==> src/rtl/serial_transmitter.sv <==
// Frame-level serial transmitter: start bit, DATA_BITS payload bits LSB-first, stop bit.
// Bit time set by CLKS_PER_BIT; all outputs registered so the line never glitches.
//
// state | meaning
// IDLE  | line high, Ready=1, waiting for Load
// START | start bit (0) on the line for one bit time
// DATA  | payload bit shiftReg[0] on the line, bitIdx selects position
// STOP  | stop bit (1) on the line, Done in its last cycle
module serial_transmitter #(
   parameter int CLKS_PER_BIT = 16,
   parameter int DATA_BITS    = 8
) (
   input  logic                 CLK,
   input  logic                 RST_N,
   input  logic [DATA_BITS-1:0] DataIN,
   input  logic                 Load,
   output logic                 Ready,
   output logic                 SerialOUT,
   output logic                 Busy,
   output logic                 Done
);

   localparam int CNT_W = (CLKS_PER_BIT > 1) ? $clog2(CLKS_PER_BIT) : 1;
   localparam int IDX_W = (DATA_BITS > 1) ? $clog2(DATA_BITS) : 1;
   localparam logic [CNT_W-1:0] LAST_CNT = CNT_W'(CLKS_PER_BIT - 1);
   localparam logic [IDX_W-1:0] LAST_IDX = IDX_W'(DATA_BITS - 1);
   // With a one-cycle bit time the first stop cycle is also the last one.
   localparam logic DONE_ON_ENTRY = (CLKS_PER_BIT == 1);

   typedef enum logic [1:0] {
      IDLE  = 2'd0,
      START = 2'd1,
      DATA  = 2'd2,
      STOP  = 2'd3
   } txState_e;

   txState_e             state;
   logic [CNT_W-1:0]     bitCnt;
   logic [IDX_W-1:0]     bitIdx;
   logic [DATA_BITS-1:0] shiftReg;

   logic                 bitEnd;
   logic [CNT_W-1:0]     cntInc;
   logic [DATA_BITS-1:0] shiftNext;

   assign bitEnd    = (bitCnt == LAST_CNT);
   assign cntInc    = bitCnt + CNT_W'(1);
   assign shiftNext = shiftReg >> 1;

   always_ff @(posedge CLK or negedge RST_N) begin
      if (!RST_N) begin
         state     <= IDLE;
         bitCnt    <= '0;
         bitIdx    <= '0;
         shiftReg  <= '0;
         SerialOUT <= 1'b1;
         Busy      <= 1'b0;
         Ready     <= 1'b1;
         Done      <= 1'b0;
      end else begin
         Done <= 1'b0;
         case (state)
            IDLE: begin
               bitCnt <= '0;
               bitIdx <= '0;
               if (Load && Ready) begin
                  shiftReg  <= DataIN;
                  SerialOUT <= 1'b0;
                  Busy      <= 1'b1;
                  Ready     <= 1'b0;
                  state     <= START;
               end
            end

            START: begin
               if (bitEnd) begin
                  bitCnt    <= '0;
                  SerialOUT <= shiftReg[0];
                  state     <= DATA;
               end else begin
                  bitCnt <= cntInc;
               end
            end

            DATA: begin
               if (bitEnd) begin
                  bitCnt   <= '0;
                  shiftReg <= shiftNext;
                  if (bitIdx == LAST_IDX) begin
                     bitIdx    <= '0;
                     SerialOUT <= 1'b1;
                     Done      <= DONE_ON_ENTRY;
                     state     <= STOP;
                  end else begin
                     bitIdx    <= bitIdx + IDX_W'(1);
                     SerialOUT <= shiftNext[0];
                  end
               end else begin
                  bitCnt <= cntInc;
               end
            end

            STOP: begin
               if (bitEnd) begin
                  bitCnt    <= '0;
                  SerialOUT <= 1'b1;
                  Busy      <= 1'b0;
                  Ready     <= 1'b1;
                  state     <= IDLE;
               end else begin
                  bitCnt <= cntInc;
                  // Registered, so raise it one edge ahead of the final stop cycle.
                  Done   <= (cntInc == LAST_CNT);
               end
            end

            default: begin
               state     <= IDLE;
               SerialOUT <= 1'b1;
               Busy      <= 1'b0;
               Ready     <= 1'b1;
            end
         endcase
      end
   end

endmodule

==> config.mk <==
export PLATFORM = ihp-sg13g2
export DESIGN_NAME = serial_transmitter
export DESIGN_NICKNAME = d
export VERILOG_FILES = /design/src/rtl/serial_transmitter.sv
export SDC_FILE = /design/constraint.sdc
export NUM_CORES = 1
export LEC_CHECK = 0
export BUFFER_PORTS_ARGS = -buffer_cell sg13g2_buf_2
export CORE_UTILIZATION = 37
export CTS_CLUSTER_DIAMETER = 200
export DETAILED_ROUTE_END_ITERATION = 10
export PLACE_DENSITY_LB_ADDON = 0.12
export SLEW_MARGIN = 20
export SYNTH_ARGS = -nofsm -noshare
export SYNTH_HDL_FRONTEND = slang
export SYNTH_SLANG_ARGS = --single-unit
export TNS_END_PERCENT = 10
==> constraint.sdc <==
create_clock -name CLK -period 1 [get_ports CLK]
set_input_delay 0.05 -clock CLK [delete_from_list [all_inputs] [get_ports CLK]]
set_output_delay 0.05 -clock CLK [all_outputs]
set_load 0.01 [all_outputs]
Yosys cells after proc, flatten, opt, wreduce, memory -nomap -nowiden. Cells that the tools add are included.

Register bits after elaboration: 21. Input port bits: 11. Output and inout bits: 4. Logic and storage cells: 57.

$add $sub $neg: 2. Equal/unequal tests: 11. Muxes and demuxes: 26. Reductions and logical operators: 10.

Operators with widths (number): two-way mux 8 bit (2); case mux 8 bit (2 select lines) (1); two-way mux 2 bit (5); inequality test 2 bit, second input constant (5); two-way mux 1 bit (9); == test 4 bit, second input constant (2); case mux 2 bit (4 select lines) (1); case mux 4 bit (2 select lines) (1); two-way mux 3 bit (2); case mux 3 bit (2 select lines) (1); AND reduction 3 bit (2); AND reduction 5 bit (1); adder 4 x 1 -> 4 bit, second input constant (1); == test 2 bit, second input constant (2); two-way mux 4 bit (1); case mux 1 bit (2 select lines) (2); case mux 1 bit (4 select lines) (1); AND reduction 4 bit (1); nonzero test 2 bit (2); adder 3 x 1 -> 3 bit, second input constant (1); == test 3 bit, second input constant (1); OR reduction 3 bit (1); == test 2 x 1 -> 1 bit, second input constant (1); zero test 2 bit (1); other kinds (2) (2).

Longest topological paths before layout. Gate-level depths: netlist of the first run.

Word-level depth: 4. Depth in mapped cells: 5. Depth with buffers taken out: 3.

Least setup slack after synthesis of the first run. OpenSTA, ideal clock, no wires.

Kind: register to register. Start: register bitCnt[0]. End: register shiftReg[1]. Library setup time: 0.138 ns. Data arrival time: 0.780 ns. Required time: 0.862 ns. Path slack: 0.082 ns. Stages on the path, launching flop included: 6. Path buffers: 2. Clock period less this slack: 0.918 ns. Path through: dfrbpq_1 and4_1 buf_8 nand3b_1 buf_4 a221oi_1.

Word-level cells in the longest chain between the ends: 3.

Ends and longest elaborated chain: start: declaration (RTL line 38) `logic [CNT_W-1:0] bitCnt;`; start signal: assignment (RTL line 81) `bitCnt <= cntInc;`; start signal: assignment (RTL line 99) `bitCnt <= cntInc;`; start signal: assignment (RTL line 111) `bitCnt <= cntInc;`; == test 4 bit (RTL line 46) `assign bitEnd = (bitCnt == LAST_CNT);`; inequality test 2 bit (no source line); AND reduction 3 bit (no source line); end signal: assignment (RTL line 67) `shiftReg <= DataIN;`; end signal: assignment (RTL line 88) `shiftReg <= shiftNext;`; end: declaration (RTL line 40) `logic [DATA_BITS-1:0] shiftReg;`.

Every way passes these cells. A chain may end at the register's enable or synchronous reset.

Worst setup path in the final report of the first run.
Start: register bitCnt[3]. End: register bitIdx[0].

Word-level cells in the longest chain between the ends: 3.

Ends and longest elaborated chain: == test 4 bit (RTL line 46); inequality test 2 bit (no source line); AND reduction 2 bit (no source line); end signal: assignment (RTL line 95) `bitIdx <= bitIdx + IDX_W'(1);`; end: declaration (RTL line 39) `logic [IDX_W-1:0] bitIdx;`.

Every way passes these cells.

==> results.tsv, run 1 <==
stage	metric	value	unit
synthesis	postSynthAreaPerCell	16.7	um^2
placed_design	dp_cells	143	
global_route	antenna_found_initial	0	
clock_network	clock-root-buffer	buf_4	
timing	clock.fmax	1090	MHz
worst_hold_path	hold_path_class	in2reg	
drt	vias	923	
finish	layout.nets	161	
setup_path	crit_start	bitCnt[3]	
timing	relSlewSlack	90.3	%
timing	maxSlewViolCount	0	
setup_path	startpoint_type	flip-flop	
floorplanning	die_h	109	um
clock_network	clk_pin_slew	40	ps
timing	fin_tns_setup	0	ps
setup_path	r2r_end	bitIdx[0]	
drt	first_iter_violations	36	
finish	syn2layout_area_growth	13.2	%
finish	drive_gt1_share	17.2	%
synthesis	synth-main-ff-cell	dfrbpq_1	
global_route	grt_start_max_net_pins	9	
timing	finalSetupViolCount	0	
clock_network	postCtsSetupRepairBufs	0	
setup_path	crit_fanout	6	
synthesis	ys_ff_latch	21	
timing	finalHoldViolCount	0	
power	p_per_area	681	nW/um^2
global_route	grt-ovfl-total	0	
worst_hold_path	whs_path_depth	3	
drt	viasPerCell	6.11	
drt	drc	0	
drt	wl_metal4	24	um
finish	area.sequential	1030	um^2
floorplanning	die_width	109	um
setup_path	r2r-start	bitCnt[3]	
timing	tightest_slew	242	ps
drt	routed_wl	3570	um
worst_hold_path	min_to	shiftReg[7]	
setup_path	critical_path_required	1060	ps
clock_network	cts_sinks	21	
drt	ant_nets	0	
timing	whs	24.7	ps
setup_path	worstRegToRegCells	4	
placed_design	gp_congestion	0.468	
floorplanning	io_pins	15	
timing	rsz0062_at_grt	no	
finish	fillers	330	
floorplanning	rows	19	
power	p_leak	195	nW
placed_design	dp_hpwl	2670	um
global_route	grt_use_total	4.53	%
drt	highest_layer	Metal4	
drt	wl_metal2	1920	um
placed_design	io_buffers	14	
drt	first_pass_iters	3	
setup_path	end_kind	flip-flop	
global_route	grt_pass1_vias	956	
drt	wl_metal3	1630	um
floorplanning	dieArea	11800	um^2
floorplanning	coreArea	5240	um^2
synthesis	synth.cell_area	2000	um^2
setup_path	critPathKind	reg2reg	
timing	fanout_violations	0	
global_route	grt_pass1_wl	5850	um
timing	period_minus_slack	921	ps
job	maxCapViolations	0	
timing	skew	2.31	ps
setup_path	rrSetupSlack	80	ps
finish	diodes	0	
synthesis	ys_types	28	
clock_network	tritoncts	built	
setup_path	crit_arrival	980	ps
synthesis	syn_nets	131	
clock_network	clk_path_buf_depth	2	
power	worst_ir_drop_vdd	4890	uV
floorplanning	start_util	38.3	%
synthesis	ys_warn_count	1	
clock_network	cts-buffers-inserted	5	
status	outcome	finished clean	
worst_hold_path	hold_start	DataIN[7]	
timing	timing.final.crit_share	92.1	%
synthesis	syn_inst	120	
clock_network	htree_levels	2	
synthesis	yosysSeqAreaShare	51.3	%
power	power	1.55	mW
drt	routedWlPerCell	23.7	um
finish	fin_cells	151	
finish	multiInputGateArea	836	um^2
clock_network	insertion_delay	190	ps
floorplanning	n_tap_cell	0	
## layer usage
layer   up-vias  GRT usage, %
Metal1      499             -
Metal3        6          7.22
Metal4        0             0
Metal5        -             0
Metal2      418          11.4
## through the flow
| step | cell area, um^2 | util (%) | setup slack, ps |
|---|---|---|---|
| 2_1_floorplan | 2000 | - | 81.8 |
| 3_3_place_gp | 2170 | 41.4 | 100 |
| 3_5_place_dp | 2170 | 41.4 | 53.3 |
| 4_1_cts | 2260 | 43.1 | 32.9 |
| 5_1_grt | 2270 | 43.3 | 4.87 |
| 6_report | 2270 | 43.3 | 78.5 |
## where the power goes
part | internal (mW) | switching (mW) | total (mW)
clock network | 0.193 | 0.191 | 0.384
logic | 0.0202 | 0.0219 | 0.0421
registers | 1.11 | 0.00509 | 1.12
## what timing repair did
action | CTS | global route
hold buffers | 0 | 0
endpoints found under the setup margin | 0 | 2
resized for setup | 0 | 2
## final cells by class
type	instances	share of cell area [%]
clock inverters	3	0.719
multi-input cells	84	36.9
inverters	6	1.44
repair buffers	32	12.5
clock buffers	5	3.20
flip-flops and latches	21	45.3
## synth_stat cells, types with 2 or more instances
master     n  area [um^2]
nand3_1    5         45.4
nand2_1   10         72.6
dfrbpq_1  21         1030
nor4_1     4         43.5
nand2b_1   3         27.2
inv_1      6         32.7
xor2_1     2         29.0
a22oi_1    3         32.5
buf_2      3         27.2
a221oi_1   7          102
buf_4      2         29.0
or2_1      2         18.1
xnor2_1    2         29.0
and2_1     2         18.1
nor2_1    13         94.3
o21ai_1    6         54.4
buf_1      2         14.5
a21oi_1   10         90.7
nor3_1     7         63.5
buf_8      2         47.2
## cells by family (layout without fill, tap and decap cells)
kind of cell | after synthesis | in the layout | share of synthesized area (%)
AOI/OAI and AO/OA | 27 | 27 | 14.6
xor gates and xnor gates | 4 | 4 | 2.90
buffers and inverters | 15 | 46 | 7.51
DFF | 21 | 21 | 51.3
muxes | 1 | 1 | 0.905
and+or+nand+nor | 52 | 52 | 22.8
## state kept, by name, summed over array words and instances (netlist names)
name	count
Busy	1
SerialOUT	1
bitCnt	4
state	2
shiftReg	8
Done	1
bitIdx	3
Ready	1
## worst max-delay path, cell delays in order (launching register included)
cell,delay [ps]
dfrbpq_1,220
and4_1,200
buf_2,120
mux2_1,170
o21ai_1,90
## cells in the final DEF, fill, tap and decap left out, types with 2 or more instances in the layout
cell / n
xor2_1: 2
nand3_1: 5
buf_4: 5
o21ai_1: 6
dfrbpq_1: 21
or2_1: 2
buf_2: 19
nand2_1: 10
a22oi_1: 3
nand2b_1: 3
a21oi_1: 10
nor2_1: 13
nor4_1: 3
and2_1: 2
xnor2_1: 2
a221oi_1: 7
nor3_1: 7
buf_1: 12
inv_1: 9
## worst max-delay path by stage
stage	slack, ps	cells after the start	to
6_report	80	4	bitIdx[0]
4_1_cts	30	4	bitIdx[0]
5_1_grt	5	4	shiftReg[2]
3_5_place_dp	50	4	bitIdx[0]
2_1_floorplan	80	5	shiftReg[1]
3_3_place_gp	100	4	bitIdx[0]
Power figures use the tool's default switching activity.
==> run 2: changes to the inputs <==
--- a/config.mk
+++ b/config.mk
@@ -9,7 +9,9 @@
 export CORE_UTILIZATION = 37
 export CTS_CLUSTER_DIAMETER = 200
 export DETAILED_ROUTE_END_ITERATION = 10
+export GPL_ROUTABILITY_DRIVEN = 1
 export PLACE_DENSITY_LB_ADDON = 0.12
+export RECOVER_POWER = 25
 export SLEW_MARGIN = 20
 export SYNTH_ARGS = -nofsm -noshare
 export SYNTH_HDL_FRONTEND = slang
==> run 2 against run 1 <==
Effect of this change: critical path depth unchanged; design area decreased by 0.16%; sequential power about the same; global-route usage unchanged; sequential share of layout area increased by 0.072 points; clock skew decreased by 0.75 ps.
==> results.tsv, run 2 (synthesis gave the netlist of run 1 again) <==
stage	metric	value	unit	change
setup_path	critical_path_required	1060	ps	about the same
timing	finalSetupViolCount	0		unchanged
setup_path	end_kind	flip-flop		
drt	routedWlPerCell	23.7	um	about the same
drt	routed_wl	3580	um	about the same
clock_network	insertion_delay	190	ps	about the same
timing	finalHoldViolCount	0		unchanged
drt	viasPerCell	6.11		-0.11%
power	p_per_area	681	nW/um^2	about the same
finish	layout.nets	161		unchanged
clock_network	clock-root-buffer	buf_4		
placed_design	io_buffers	14		unchanged
finish	final_area	2270	um^2	-0.16%
drt	vias	922		-0.11%
timing	period_minus_slack	922	ps	+0.0505 ps
clock_network	htree_levels	2		unchanged
finish	largest_register	shiftReg		
timing	skew	1.56	ps	-0.751 ps
global_route	grt_use_total	4.53	%	unchanged
finish	final_cell_mix	dfrbpq_1, buf_2, buf_1		
setup_path	crit_fanout	6		unchanged
placed_design	gp_congestion	0.468		unchanged
timing	relSlewSlack	90.5	%	+0.19 points
clock_network	cts_sinks	21		unchanged
setup_path	critPathKind	reg2reg		
job	maxCapViolations	0		unchanged
floorplanning	die_width	109	um	unchanged
finish	utilization	43.2	%	-0.069 points
clock_network	clk_path_buf_depth	2		unchanged
clock_network	tritoncts	built		
setup_path	path_buf_inv	1		unchanged
floorplanning	dieArea	11800	um^2	unchanged
drt	ant_nets	0		unchanged
worst_hold_path	hold_path_class	in2reg		
floorplanning	rows	19		unchanged
placed_design	place_area	2170	um^2	unchanged
timing	fanout_violations	0		unchanged
timing	maxSlewViolCount	0		unchanged
finish	largest_register_ffs	8		unchanged
drt	first_iter_violations	49		+36%
global_route	grt_start_max_net_pins	9		unchanged
floorplanning	coreArea	5240	um^2	unchanged
clock_network	clk_pin_slew	40	ps	about the same
timing	timing.final.crit_share	92.2	%	about the same
floorplanning	die_h	109	um	unchanged
setup_path	crit_chain	and4_1 -> buf_2 -> mux2_1 -> o21ai_1		
global_route	grt_pass1_vias	956		unchanged
setup_path	crit_arrival	980	ps	about the same
finish	fin_cells	151		unchanged
timing	fin_tns_setup	0	ps	unchanged
setup_path	rrSetupSlack	80	ps	about the same
status	outcome	finished clean		
clock_network	postCtsSetupRepairBufs	0		unchanged
setup_path	cp_top_family	flip-flops		
clock_network	hold_buffers	0		unchanged
global_route	antenna_found_initial	0		unchanged
timing	tightest_slew	237	ps	-4.88 ps
finish	syn2layout_area_growth	13.0	%	
global_route	grt_pass1_wl	5850	um	unchanged
power	p_leak	195	nW	about the same
drt	drc	0		unchanged
setup_path	critPathMaxStageDelay	220	ps	about the same
drt	first_pass_iters	3		unchanged
placed_design	dp_hpwl	2670	um	unchanged
finish	fillers	331		+0.30%
finish	largest_registers	shiftReg (8), bitCnt (4), bitIdx (3)		
timing	rsz0062_at_grt	no		
floorplanning	start_util	38.3	%	unchanged
placed_design	dp_cells	143		unchanged
setup_path	startpoint_type	flip-flop		
setup_path	crit_path_top_delay_cell	dfrbpq_1		
floorplanning	io_pins	15		unchanged
clock_network	cts-buffers-inserted	5		unchanged
floorplanning	n_tap_cell	0		unchanged
finish	final_common_cell	dfrbpq_1		
power	worst_ir_drop_vdd	4580	uV	-6.3%
global_route	grt-ovfl-total	0		unchanged
finish	drive_gt1_share	15.9	%	-1.3 points
finish	diodes	0		unchanged
timing	clock.fmax	1090	MHz	about the same
==> run 2: path summary, 6_finish.rpt <==
path / start / endpoint / cells past startpoint
worst max-delay path: bitCnt[3] / bitIdx[0] / 4
worst min-delay path: DataIN[7] / shiftReg[7] / 3
worst max register to register: bitCnt[3] / bitIdx[0] / 4
worst min register to register: shiftReg[7] / shiftReg[7] / 2
max in group asynchronous: RST_N / bitCnt[2] / 2
min in group asynchronous: RST_N / state[1] / 1
==> run 2: area by class of cell <==
type	instances	area, um^2	share of cell area, %
flip-flops and latches	21	1030	45.4
inverters	6	32.7	1.44
clock buffers	5	72.6	3.20
clock inverters	3	16.3	0.721
repair buffers	32	279	12.3
multi-input cells	84	836	36.9
==> run 2: per-stage QoR <==
step                      power (mW)  setup WS [ps]  hold slack [ps]
after floorplan                 1.14           81.8              147
after global placement          1.17            100              219
after global routing            1.59           4.87             24.2
after CTS                       1.56           32.9             20.2
after detailed placement        1.17           53.3              222
final                           1.54           78.5             24.7
==> run 2: worst register-to-register path, delay by kind of cell, from the launching register on <==
kind / cells / stage delay [ps]
AOI/OAI and AO/OA: 1 / 90
buffers and inverters: 1 / 120
DFF: 1 / 220
muxes: 1 / 170
and+or+nand+nor: 1 / 200
==> run 2: power by group <==
part / internal [mW] / switching [mW]
Clock: 0.193 / 0.189
Combinational: 0.0193 / 0.0218
Sequential: 1.11 / 0.00512
Total: 1.33 / 0.216
==> run 2: routing by layer <==
layer / vias up / global-route usage, % / wire length (um) / part of all wire [%]
Metal5: - / 0 / 0 / 0
Metal2: 417 / 11.4 / 1940 / 54
Metal3: 6 / 7.22 / 1620 / 45
Metal4: 0 / 0 / 24 / 0.67
Metal1: 499 / - / - / -
==> run 2: timing repair <==
action | in CTS | in global routing
endpoints found under the hold margin | 0 | 0
endpoints found under the setup margin | 0 | 2
resized for setup | 0 | 2
==> run 3: changes to the inputs <==
--- a/config.mk
+++ b/config.mk
@@ -6,7 +6,7 @@
 export NUM_CORES = 1
 export LEC_CHECK = 0
 export BUFFER_PORTS_ARGS = -buffer_cell sg13g2_buf_2
-export CORE_UTILIZATION = 37
+export CORE_UTILIZATION = 35
 export CTS_CLUSTER_DIAMETER = 200
 export DETAILED_ROUTE_END_ITERATION = 10
 export GPL_ROUTABILITY_DRIVEN = 1
@@ -16,4 +16,3 @@
 export SYNTH_ARGS = -nofsm -noshare
 export SYNTH_HDL_FRONTEND = slang
 export SYNTH_SLANG_ARGS = --single-unit
-export TNS_END_PERCENT = 10
==> constraint.sdc (replaced) <==
create_clock -name CLK -period 1 [get_ports CLK]
set_input_delay 0.2 -clock CLK [delete_from_list [all_inputs] [get_ports CLK]]
set_output_delay 0.2 -clock CLK [all_outputs]
set_load 0.01 [all_outputs]
==> run 3 against run 2 <==
Effect of this change: sequential power barely moved; non-clock buffer count did not move; via count grew 2.6%; register-to-register slack hardly changed; critical path type unchanged; highest routed layer unchanged.
==> results.tsv, run 3 (synthesis gave the netlist of run 1 again) <==
stage	metric	value	unit	change
status	outcome	finished clean		
power	p_clk_share	25.6	%	+0.8 points
setup_path	critPathMaxStageDelay	220	ps	about the same
timing	tightest_slew	246	ps	+9.00 ps
power	power.switching	0.232	mW	+7.2%
power	p_comb_share	2.7	%	about the same
global_route	grt-ovfl-total	0		unchanged
floorplanning	io_pins	15		unchanged
global_route	grt_use_total	4.55	%	+0.028 points
setup_path	path_buf_inv	1		unchanged
placed_design	dp_hpwl	2710	um	+1.4%
drt	routed_wl	3590	um	+0.25%
timing	rsz0062_at_grt	no		
floorplanning	die_h	111	um	+1.9%
floorplanning	dieArea	12300	um^2	+3.9%
clock_network	insertion_delay	190	ps	about the same
setup_path	rrSetupSlack	80	ps	about the same
clock_network	cts-buffers-inserted	5		unchanged
floorplanning	coreArea	5410	um^2	+3.3%
timing	skew	3.92	ps	+2.36 ps
global_route	grt_start_max_net_pins	9		unchanged
power	worst_ir_drop_vdd	3930	uV	-14%
drt	wl_metal2	1820	um	-5.8%
finish	utilization	42.0	%	-1.3 points
finish	fillers	351		+6.0%
setup_path	crit_path_top_delay_cell	dfrbpq_1		
drt	wl_metal4	21	um	-13%
setup_path	critPathKind	reg2reg		
drt	vias	946		+2.6%
finish	multiInputGateArea	840	um^2	+0.43%
floorplanning	die_width	111	um	+1.9%
setup_path	crit_fanout	6		unchanged
clock_network	clk_pin_slew	40	ps	about the same
power	intPower	1.33	mW	about the same
timing	relSlewSlack	90.2	%	-0.36 points
finish	final_cell_mix	dfrbpq_1, buf_2, buf_1		
finish	largest_register	shiftReg		
finish	layout.nets	161		unchanged
timing	fanout_violations	0		unchanged
clock_network	cts_sinks	21		unchanged
timing	clock.fmax	1090	MHz	+0.42%
worst_hold_path	hold_path_class	in2reg		
drt	first_iter_violations	40		-18%
finish	syn2layout_area_growth	13.3	%	
timing	timing.final.crit_share	91.8	%	-0.38 points
finish	largest_registers	shiftReg (8), bitCnt (4), bitIdx (3)		
clock_network	clock-root-buffer	buf_4		
setup_path	end_kind	flip-flop		
finish	final_common_cell	dfrbpq_1		
placed_design	io_buffers	14		unchanged
setup_path	critical_path_required	1060	ps	about the same
finish	diodes	0		unchanged
global_route	grt_pass1_vias	1000		+4.6%
power	p_leak	203	nW	+4.2%
setup_path	crit_arrival	980	ps	about the same
timing	worst_slack	82.3	ps	+3.84 ps
power	power	1.56	mW	+1.0%
drt	drc	0		unchanged
drt	viasPerCell	6.26		+2.6%
finish	largest_register_ffs	8		unchanged
timing	finalSetupViolCount	0		unchanged
placed_design	pre_cts_ws	24.8	ps	-28.5 ps
timing	fin_tns_setup	0	ps	unchanged
timing	finalHoldViolCount	0		unchanged
drt	routedWlPerCell	23.7	um	+0.25%
placed_design	gp_congestion	0.461		-1.6%
floorplanning	rows	19		unchanged
drt	first_pass_iters	4		+1
floorplanning	start_util	37.0	%	-1.2 points
power	p_seq_share	71.8	%	-0.8 points
job	maxCapViolations	0		unchanged
timing	whs	170	ps	+145 ps
clock_network	htree_levels	2		unchanged
clock_network	hold_buffers	0		unchanged
timing	maxSlewViolCount	0		unchanged
finish	area.sequential	1030	um^2	unchanged
finish	drive_gt1_share	16.6	%	+0.66 points
drt	highest_layer	Metal4		
drt	wl_metal3	1740	um	+7.7%
setup_path	startpoint_type	flip-flop		
clock_network	clk_path_buf_depth	2		unchanged
global_route	antenna_found_initial	0		unchanged
setup_path	crit_chain	and4_1 -> buf_2 -> mux2_1 -> o21ai_1		
drt	ant_nets	0		unchanged
power	p_per_area	686	nW/um^2	+0.78%
floorplanning	n_tap_cell	0		unchanged
clock_network	tritoncts	built		
timing	period_minus_slack	918	ps	-3.84 ps
power	swShare	14.9	%	+0.86 points
global_route	grt_pass1_wl	6130	um	+4.8%
setup_path	cp_top_family	flip-flops		
## run 3: cell count changes in the layout (fill, tap and decap cells not counted)
cell | before | now
nor2_2 | 0 | 1
buf_2 | 17 | 15
buf_4 | 5 | 8
nor2_1 | 13 | 12
buf_8 | 1 | 0
## run 3: cell type report
| cell class | count | share of cell area [%] |
|---|---|---|
| sequential | 21 | 45.3 |
| clock inverter | 3 | 0.719 |
| multi-input combinational | 84 | 37.0 |
| inverter | 6 | 1.44 |
| clock buffer | 5 | 3.19 |
| timing repair buffer | 32 | 12.4 |
## run 3: worst paths after layout
kind | to | cells after the start | start
max reg2reg | bitIdx[0] | 4 | bitCnt[3]
min reg2reg | shiftReg[7] | 2 | shiftReg[7]
max | bitIdx[0] | 4 | bitCnt[3]
min | shiftReg[7] | 3 | DataIN[7]
max in group asynchronous | bitCnt[2] | 2 | RST_N
min in group asynchronous | state[1] | 1 | RST_N
## run 3: timing repair
item,4_1_cts,5_1_grt
setup buffers,0,0
endpoints found under the setup margin,0,8
gates resized for setup,0,4
## run 3: routing by layer
metal / GRT usage (%) / vias up
Metal5: 0 / -
Metal1: - / 505
Metal4: 0 / 0
Metal3: 7.83 / 4
Metal2: 10.7 / 437
## run 3: stage by stage
step	instance area, um^2	instances
floorplan	2000	120
global placement	2160	143
detailed placement	2160	143
CTS	2250	151
global route	2270	151
finish	2270	151
## run 3: power by group through the flow
stage / clock, mW / sequential [mW] / combinational, mW
final: 0.398 / 1.12 / 0.0414
after global routing: 0.453 / 1.12 / 0.0472
after CTS: 0.411 / 1.12 / 0.0433
after detailed placement: 0 / 1.13 / 0.0435
after global placement: 0 / 1.13 / 0.0418
after floorplan: 0 / 1.13 / 0.0117
## run 3: worst register-to-register path, stage delays in order, from the launching register on
cell and delay [ps]:
dfrbpq_1 220, and4_1 200, buf_2 120, mux2_1 170, o21ai_1 80
